--- src/rtl/regfile_pkg.sv ---
// -----------------------------------------------------------------------------
// regfile_pkg
// Shared constants and types for the register-file write scheduler.
//   ADDR_W    : default register-address width
//   regaddr_t : register address type for the default width
//   XZR       : architectural index of the hardwired zero register
// -----------------------------------------------------------------------------
package regfile_pkg;

    localparam int ADDR_W = 5;

    typedef logic [ADDR_W-1:0] regaddr_t;

    localparam int XZR = 31;

endpackage : regfile_pkg

--- src/rtl/onehot_dec.sv ---
// -----------------------------------------------------------------------------
// onehot_dec
// Combinational ADDR_W-to-2**ADDR_W one-hot decoder with enable.
// Ports:
//   en_i   in  1        decode enable; all outputs 0 when low
//   addr_i in  ADDR_W   index to decode
//   dec_o  out NOUT     one-hot result (at most one bit set)
// -----------------------------------------------------------------------------
module onehot_dec #(
    parameter int ADDR_W = 5,
    parameter int NOUT   = 2**ADDR_W
) (
    input  logic              en_i,
    input  logic [ADDR_W-1:0] addr_i,
    output logic [NOUT-1:0]   dec_o
);
    import regfile_pkg::*;

    genvar gi;
    generate
        for (gi = 0; gi < NOUT; gi++) begin : g_bit
            assign dec_o[gi] = en_i && (addr_i == ADDR_W'(gi));
        end
    endgenerate

endmodule : onehot_dec

--- src/rtl/regfile_wr_sched.sv ---
// -----------------------------------------------------------------------------
// regfile_wr_sched
// Writeback address decoder plus per-register pending-write scoreboard.
// Produces registered one-hot write enables for the register array and
// tracks which registers have an issued-but-not-written-back result, for
// RAW (busy_a/busy_b) and WAW (issue_ready) hazard detection.
//
// Ports:
//   clk          in   1         clock, rising edge
//   reset_n      in   1         asynchronous active-low reset
//   issue_valid  in   1         issuing instruction has a destination
//   issue_addr   in   ADDR_W    destination of the issuing instruction
//   issue_ready  out  1         issue may be accepted (combinational)
//   wb_valid     in   1         writeback this cycle
//   wb_addr      in   ADDR_W    writeback destination
//   wr_en        out  NREG      registered one-hot write enables
//   rd_addr_a/b  in   ADDR_W    source lookup addresses
//   busy_a/b     out  1         source has a pending write (combinational)
//   flush        in   1         synchronous clear of all pending bits
//   pending_cnt  out  ADDR_W+1  popcount of busy bits (registered)
//   wb_err       out  1         one-cycle pulse: writeback to non-busy reg
//
// Compile-time option: REGFILE_ZERO_REG_EN makes ZERO_REG a hardwired zero
// register (never busy, never written, never flagged).
// -----------------------------------------------------------------------------
module regfile_wr_sched #(
    parameter int ADDR_W   = regfile_pkg::ADDR_W,
    parameter int NREG     = 2**ADDR_W,
    parameter int ZERO_REG = NREG - 1
) (
    input  logic              clk,
    input  logic              reset_n,
    input  logic              issue_valid,
    input  logic [ADDR_W-1:0] issue_addr,
    output logic              issue_ready,
    input  logic              wb_valid,
    input  logic [ADDR_W-1:0] wb_addr,
    output logic [NREG-1:0]   wr_en,
    input  logic [ADDR_W-1:0] rd_addr_a,
    input  logic [ADDR_W-1:0] rd_addr_b,
    output logic              busy_a,
    output logic              busy_b,
    input  logic              flush,
    output logic [ADDR_W:0]   pending_cnt,
    output logic              wb_err
);
    import regfile_pkg::*;

`ifdef REGFILE_ZERO_REG_EN
    localparam bit ZERO_EN = 1'b1;
`else
    localparam bit ZERO_EN = 1'b0;
`endif

    // Constant-folds to 0 when the zero-register option is off.
    function automatic logic is_zero(input logic [ADDR_W-1:0] a);
        return ZERO_EN && (a == ADDR_W'(ZERO_REG));
    endfunction

    logic [NREG-1:0] busy_q, busy_d;
    logic [NREG-1:0] wr_en_q, wr_en_d;
    logic [ADDR_W:0] cnt_q, cnt_d;
    logic            wb_err_q, wb_err_d;

    logic            issue_zero, wb_zero;
    logic            issue_acc, wb_act;
    logic [NREG-1:0] issue_mask, wb_mask;

    assign issue_zero = is_zero(issue_addr);
    assign wb_zero    = is_zero(wb_addr);

    // WAW stall, bypassed when the pending write retires this very cycle.
    assign issue_ready = !busy_q[issue_addr]
                      || (wb_valid && (wb_addr == issue_addr))
                      || issue_zero;

    // A flush squashes the issuing instruction even though it saw ready.
    assign issue_acc = issue_valid && issue_ready && !flush && !issue_zero;
    assign wb_act    = wb_valid && !wb_zero;

    onehot_dec #(.ADDR_W(ADDR_W), .NOUT(NREG)) u_issue_dec (
        .en_i   (issue_acc),
        .addr_i (issue_addr),
        .dec_o  (issue_mask)
    );

    onehot_dec #(.ADDR_W(ADDR_W), .NOUT(NREG)) u_wb_dec (
        .en_i   (wb_act),
        .addr_i (wb_addr),
        .dec_o  (wb_mask)
    );

    // Set beats clear, so a same-cycle issue+wb to one register stays busy.
    always_comb begin
        busy_d   = flush ? '0 : ((busy_q & ~wb_mask) | issue_mask);
        wr_en_d  = wb_mask;
        wb_err_d = wb_act && !flush && !busy_q[wb_addr];
        cnt_d    = '0;
        for (int i = 0; i < NREG; i++) begin
            cnt_d = cnt_d + {{ADDR_W{1'b0}}, busy_d[i]};
        end
    end

    always_ff @(posedge clk or negedge reset_n) begin
        if (!reset_n) begin
            busy_q   <= '0;
            wr_en_q  <= '0;
            cnt_q    <= '0;
            wb_err_q <= 1'b0;
        end else begin
            busy_q   <= busy_d;
            wr_en_q  <= wr_en_d;
            cnt_q    <= cnt_d;
            wb_err_q <= wb_err_d;
        end
    end

    // Lookups see current state only; same-cycle writebacks are forwarded
    // elsewhere in the pipeline.
    assign busy_a = busy_q[rd_addr_a] && !is_zero(rd_addr_a);
    assign busy_b = busy_q[rd_addr_b] && !is_zero(rd_addr_b);

    assign wr_en       = wr_en_q;
    assign pending_cnt = cnt_q;
    assign wb_err      = wb_err_q;

endmodule : regfile_wr_sched

--- config.mk ---
export PLATFORM = asap7
export DESIGN_NAME = regfile_wr_sched
export DESIGN_NICKNAME = d
export VERILOG_FILES = /design/src/rtl/regfile_pkg.sv /design/src/rtl/onehot_dec.sv /design/src/rtl/regfile_wr_sched.sv
export SDC_FILE = /design/constraint.sdc
export NUM_CORES = 1
export LEC_CHECK = 0
export ABC_AREA = 1
export BUFFER_PORTS_ARGS = -buffer_cell BUFx2_ASAP7_75t_R
export CAP_MARGIN = 0
export CORE_UTILIZATION = 45
export CORNER = BC
export CTS_CLUSTER_DIAMETER = 20
export DETAILED_ROUTE_END_ITERATION = 10
export GPL_TIMING_DRIVEN = 0
export PLACE_DENSITY = 0.73
export SYNTH_ARGS = -nofsm -noshare
export SYNTH_HDL_FRONTEND = slang
export SYNTH_SLANG_ARGS = --single-unit
export TNS_END_PERCENT = 1
--- constraint.sdc ---
# times in ps, capacitances in fF
create_clock -name clk -period 720 [get_ports clk]
set_input_delay 36 -clock clk [delete_from_list [all_inputs] [get_ports clk]]
set_output_delay 36 -clock clk [all_outputs]
set_load 1 [all_outputs]
# After elaboration in Yosys (flattened, before gate mapping)
# Cells that the tools add are included.
totals:
  register_bits: 71
  output_inout_bits: 42
classes:
  add_sub_neg: 31
  order_cmp: 4
  n_eq_ne: 63
  mux: 9
  bitwise_logic: 3
  reduce_logical: 75
ops:
  columns: ["op", "count"]
  rows:
  - ["$eq A5 B5 Y1 const B", 32]
  - ["$add A6 B1 Y6", 26]
  - ["$eq A5 B4 Y1 const B", 16]
  - ["$logic_and A1 B1 Y1", 69]
  - ["$eq A5 B3 Y1 const B", 8]
  - ["$and A32 B32 Y32", 1]
  - ["$mux W32", 1]
  - ["$not A32 Y32", 1]
  - ["$or A32 B32 Y32", 1]
  - ["$lt A5 B6 Y1 const B", 4]
  - ["$bmux W1 S5", 4]
  - ["$eq A5 B2 Y1 const B", 4]
  - ["$eq A5 B1 Y1 const B", 2]
  - ["$logic_not A5 Y1", 2]
  - ["$add A5 B1 Y6", 1]
  - ["$add A4 B1 Y5", 1]
  - ["$eq A5 B5 Y1", 1]
  - ["$add A3 B1 Y4", 1]
  - ["$mux W1", 4]
  - ["$add A2 B1 Y3", 1]
  - ["$logic_not A1 Y1", 3]
  - ["$add A1 B1 Y2", 1]
  - ["$logic_or A1 B1 Y1", 1]

# Longest topological paths before layout
depth:
  word_depth: 40
  ltp_mapped: 31
  ltp_nobuf: 28

# Modules after synthesis
# Synthesis repeated with hierarchy kept, for this count alone.
unflattened:
  cells_unflattened: 661
  area_unflattened_um2: 89.288
by_module_without_submodules:
  columns: ["module", "n_inst", "cells_per_inst", "area_each_um2", "seq_area_each_um2"]
  rows:
  - ["regfile_wr_sched", 1, 533, 71.150, 26.915]
  - ["onehot_dec", 2, 64, 9.069, 0.000]

# Worst setup path after synthesis
# Ideal clock, no wire load.
synth_path:
  kind: "input-to-reg"
  startpoint: "in issue_addr[1]"
  endpoint: "reg cnt_q[4] (netlist: pending_cnt[4])"
  arrival_ps: 635.2
  required_time_ps: 705.3
  slack_ps: 70.1
  cell_stages: 31
  path_buffers: 4
  path_cell_list: "BUFx6f > NOR2x2 > BUFx6f > NAND2x1 > OAI21x1 > OAI21x1 > NAND2x1 > OAI21x1 > OAI21x1 > BUFx6f > BUFx6f > OR3x1 > AOI21x1 > FAx1 > INVx1 > FAx1 > INVx1 > FAx1 > INVx1 > FAx1 > INVx1 > FAx1 > INVx1 > FAx1 > INVx1 > AND3x1 > FAx1 > OA21x2 > AOI21x1 > MAJx2 > XOR2x2"
synth_via:
  elab_chain_len: 40
  word_cells_on_any_way: 105
synth_rtl:
  columns: ["item", "line", "source"]
  rows:
  - ["from (decl)", "regfile_wr_sched.sv:34", "input logic [ADDR_W-1:0] issue_addr,"]
  - ["$bmux W1 S5", "regfile_wr_sched.sv:73", "assign issue_ready = !busy_q[issue_addr]"]
  - ["$mux W1 (implied by the code)", "regfile_wr_sched.sv:73", null]
  - ["$logic_not A1 Y1", "regfile_wr_sched.sv:73", null]
  - ["$logic_or A1 B1 Y1", "regfile_wr_sched.sv:74", "|| (wb_valid && (wb_addr == issue_addr))"]
  - ["$logic_and A1 B1 Y1 (2 in a row)", "regfile_wr_sched.sv:78", "assign issue_acc = issue_valid && issue_ready && !flush && !issue_zero;"]
  - ["$logic_and A1 B1 Y1 (*)", "onehot_dec.sv:22", "assign dec_o[gi] = en_i && (addr_i == ADDR_W'(gi));"]
  - ["$or A32 B32 Y32 (*)", "regfile_wr_sched.sv:95", "busy_d = flush ? '0 : ((busy_q & ~wb_mask) | issue_mask);"]
  - ["$mux W32 (*)", "regfile_wr_sched.sv:95", null]
  - ["via busy_d[1]", "regfile_wr_sched.sv:60", "logic [NREG-1:0] busy_q, busy_d;"]
  - ["$add A1 B1 Y2 (*)", "regfile_wr_sched.sv:100", "cnt_d = cnt_d + {{ADDR_W{1'b0}}, busy_d[i]};"]
  - ["$add A2 B1 Y3 (*)", "regfile_wr_sched.sv:100", null]
  - ["$add A3 B1 Y4 (*)", "regfile_wr_sched.sv:100", null]
  - ["$add A4 B1 Y5 (*)", "regfile_wr_sched.sv:100", null]
  - ["$add A5 B1 Y6 (*)", "regfile_wr_sched.sv:100", null]
  - ["$add A6 B1 Y6 (*) (26 in a row)", "regfile_wr_sched.sv:100", null]
  - ["via cnt_d[4]", "regfile_wr_sched.sv:62", "logic [ADDR_W:0] cnt_q, cnt_d;"]
  - ["to (signal assigned)", "regfile_wr_sched.sv:113", "cnt_q <= cnt_d;"]
  - ["to (decl)", "regfile_wr_sched.sv:62", null]
# Mark *: on every way through the listed nets, which the timed path passes. The rest lies on a longest branch. The select of a mux whose other input is x is not followed.

# Final worst setup path
layout_path:
  startpoint: "reg busy_q[12]"
  endpoint: "reg cnt_q[4] (netlist: pending_cnt[4])"
layout_via:
  elab_chain_len: 40
  word_cells_on_any_way: 72
layout_rtl:
  columns: ["item", "line", "source"]
  rows:
  - ["from (decl)", "regfile_wr_sched.sv:60", null]
  - ["from (signal assigned)", "regfile_wr_sched.sv:111", "busy_q <= busy_d;"]
  - ["$bmux W1 S5", "regfile_wr_sched.sv:73", null]
  - ["$mux W1 (implied by the code)", "regfile_wr_sched.sv:73", null]
  - ["$logic_not A1 Y1", "regfile_wr_sched.sv:73", null]
  - ["$logic_or A1 B1 Y1", "regfile_wr_sched.sv:74", null]
  - ["$logic_and A1 B1 Y1 (2 in a row)", "regfile_wr_sched.sv:78", null]
  - ["$logic_and A1 B1 Y1", "onehot_dec.sv:22", null]
  - ["$or A32 B32 Y32", "regfile_wr_sched.sv:95", null]
  - ["$mux W32", "regfile_wr_sched.sv:95", null]
  - ["via busy_d[1]", "regfile_wr_sched.sv:60", null]
  - ["$add A1 B1 Y2", "regfile_wr_sched.sv:100", null]
  - ["$add A2 B1 Y3", "regfile_wr_sched.sv:100", null]
  - ["$add A3 B1 Y4", "regfile_wr_sched.sv:100", null]
  - ["$add A4 B1 Y5", "regfile_wr_sched.sv:100", null]
  - ["$add A5 B1 Y6", "regfile_wr_sched.sv:100", null]
  - ["$add A6 B1 Y6 (26 in a row)", "regfile_wr_sched.sv:100", null]
  - ["via cnt_d[4]", "regfile_wr_sched.sv:62", null]
# The timed path passes the listed nets, and every way through them passes these cells. The select of a mux whose other input is x is not followed.

==> metrics.md <==
| Metric | Value |
|---|---|
| Outcome | complete, no violations |
| Post-DRT Antenna Nets | 0 |
| Max clock buf depth | 2 |
| Post-Route WL | 2030 um |
| Proportion of power drawn by flip-flops and latches | 32.6% |
| Internal power | 0.154 mW |
| Crit path max fanout | 10 |
| Post-CTS Setup Bufs | 0 |
| Switching power share of the total | 40.5% |
| Tcrit/Tclk final | 94.8% |
| Yosys cell types | 32 |
| #FFs+latches synth | 71 |
| Worst-Skew Late Latency | 49 ps |
| Root Buffer | BUFx4 |
| Final Util | 53.0% |
| Leak Pwr | 49.2 nW |
| Largest net degree at the start of global routing | 72 |
| GR M2 Demand/Resource | 23.0% |
| M3 wire len | 1020 um |
| Hold buffers post-CTS | 0 |
| M2 wire length | 667 um |
| Total power | 0.259 mW |
| Slowest stage cell, crit path | DFFASRHQNx1 |
| Final setup vio count | 0 |
| Net load switching power | 0.105 mW |
| Die span in y | 15.5 um |
| Power Dens Cells | 2730 nW/um^2 |
| Starting Density | 46.2% |
| Peak VDD IR | 0.843 mV |
| DRC errors left | 0 |
| Clock tree sinks | 71 |
| Htree depth | 3 |
| Fmax | 1470 MHz |
| Hpwl dp | 1580 um |
| Most Crowded Layer GR | M2 |
| Core footprint | 179 um^2 |
| CTS tree | built |
| Critical Path RT | 757 ps |
| Via count | 6413 |
| IO Port Bufs | 62 |
| Clock network fraction of design power | 40.4% |
| Post-layout net count | 872 |
| WL per Instance | 2.20 um |
| Diode count | 0 |
| Total Neg Setup Slack | 0 ps |
| Ys Warns | 1 |
| Hold_ws | 6.69 ps |
| Final number of max-transition violations | 0 |
| Sequential element share of the synthesized area | 32.6% |
| Clock transition at path regs | 19 ps |
| All-layer global routing usage | 10.3% |
| # IOs | 67 |
| Die width | 15.5 um |
| Slew @ Worst Pin | 265 ps |
| Startpoint types | register |
| Vias in the first global route | 5765 |
| Share of cells above drive strength 1 | 22.0% |
| Clock Skews | 3.12 ps |
| Mapped cell area | 82.5 um^2 |
| CP arrival | 720 ps |
| Routability cong. | 0.637 |
| Syn avg cell area | 0.122 um^2 |
| Post-CTS sizing | 0 |
| Hold WC Path Type | in2reg |
| Maxcap violations | 0 |
| DIE AREA | 241 um^2 |
| Vias per cell | 6.93 |
| Worst slew margin | 17.3% |
| Cell area after layout | 94.7 um^2 |
| M4 routed WL | 266 um |
| Setup CP Type | reg2reg |
| Routing usage on M3 | 21.5% |
| DR iter-0 viols | 200 |
| Combinational share of power | 26.9% |
| Endpoint type of the worst setup path | register |
| Placed Area | 92.9 um^2 |
| Count of final hold-check violations | 0 |
| GRT overflow | 0 |
| Row cnt | 49 |
| Global routing usage on M4 | 2.78% |
| Final min period | 683 ps |
| Number of CTS-inserted buffers | 9 |
| Layout area overhead | 14.8% |
| Synthesized netlist cell count | 678 |
| Drt pass-1 iters | 3 |
| Wire length of the first global-routing pass | 3090 um |
| RSZ-0062 raised after global routing | no |
| Largest stage delay, worst path | 53 ps |
[final timing paths]
path | slack [ps] | startpoint | cells after the start | end
setup / recovery | 37 | busy_q[12] | 29 | pending_cnt[4]
min in group asynchronous | 24 | reset_n | 1 | wr_en[31]
max in group asynchronous | 628 | reset_n | 1 | busy_q[26]
setup reg to reg | 37 | busy_q[12] | 29 | pending_cnt[4]
hold / removal | 7 | wb_valid | 3 | wb_err
hold reg to reg | 53 | busy_q[3] | 2 | busy_q[3]
[placed cells by master (no fill, tap or decap), types with 2 or more instances in the layout]
master / n
INVx1: 137
BUFx2: 93
AO21x1: 71
DFFASRHQNx1: 71
TIEHIx1: 71
NAND2x1: 60
AOI21x1: 47
AND3x1: 43
OAI21x1: 32
OR3x1: 28
AND2x2: 25
FAx1: 25
NOR2x1: 22
OA21x2: 19
AO22x1: 12
AOI22x1: 9
BUFx4: 9
XNOR2x2: 6
XOR2x2: 6
BUFx6f: 5
NAND3x1: 5
AO221x1: 4
AO32x1: 4
INVx4: 3
NOR2x2: 3
INVx3: 3
OAI22x1: 3
INVx2: 3
BUFx3: 2
[synthesized netlist by cell type]
master	number	area (um^2)
TIEHIx1	1	0.0437
INVx1	137	5.99
MAJx2	1	0.131
BUFx2	29	2.11
INVx3	2	0.146
NOR2x2	3	0.437
AO21x1	71	6.21
AO22x1	12	1.57
AO32x1	4	0.467
OAI22x1	3	0.437
OA21x2	19	1.94
AND2x2	25	2.19
FAx1	25	5.10
AOI22x1	9	1.31
AOI21x1	47	5.48
OAI21x1	32	3.73
NAND3x1	5	0.802
AND3x1	43	3.76
BUFx6f	5	0.729
NOR3x1	1	0.160
XOR2x2	6	0.962
AO221x1	4	0.583
BUFx12f	1	0.262
XNOR2x2	6	0.962
INVx4	1	0.0875
DFFASRHQNx1	71	26.9
OR2x2	1	0.0875
NAND2x1	60	5.25
INVx2	3	0.175
NOR2x1	22	1.92
OR3x1	28	2.45
BUFx3	1	0.0875
[registers in the layout, indices dropped and copies added (netlist names)]
| register | count |
|---|---|
| wr_en | 32 |
| busy_q | 32 |
| wb_err | 1 |
| pending_cnt | 6 |
[power groups by stage]
stage | registers [mW] | clock network (mW) | logic [mW]
after detailed placement | 0.0870 | 0 | 0.0683
after floorplan | 0.0868 | 0 | 0.0527
final | 0.0845 | 0.105 | 0.0697
after global placement | 0.0870 | 0 | 0.0682
after global routing | 0.0844 | 0.109 | 0.0726
after CTS | 0.0845 | 0.105 | 0.0684
[worst max-delay path, delay by kind of cell, from the launching register on]
| family | cells | cell delay, ps |
|---|---|---|
| buf+inv | 9 | 146 |
| xor+xnor | 1 | 23 |
| flops | 1 | 53 |
| fa+ha+maj | 8 | 275 |
| compound gates | 7 | 95 |
| simple gates | 4 | 72 |
[layer usage]
layer | part of all wire (%) | vias to the layer above
M2 | 33 | 3454
M7 | 0 | -
M1 | - | 2343
M4 | 13 | 77
M5 | 3.9 | 0
M3 | 50 | 539
M6 | 0 | 0
[cell type report]
type	instances	area [um^2]
plain buffers	36	3.19
clock buffers	12	1.30
clock inverters	4	0.350
fillers	990	83.9
inverters	143	6.40
multi-input cells	427	46.0
flip-flops and latches	71	26.9
well taps	98	2.86
tie cells	71	3.11
repair buffers	63	4.61
[through the flow]
step / std cells / setup WS (ps)
final: 925 / 37.5
after global routing: 925 / 7.63
after CTS: 924 / 33.7
after detailed placement: 908 / 19.5
after global placement: 908 / 25.5
after floorplan: 748 / 70.1
[kinds of logic after synthesis]
logic type / share of synthesized area (%)
other: 0.0530
buffers and inverters: 11.6
AOI/OAI and AO/OA: 26.3
adders and majority gates: 6.34
DFF: 32.6
and+or+nand+nor: 20.7
xor gates and xnor gates: 2.33
(Power assumes the default switching activity.)
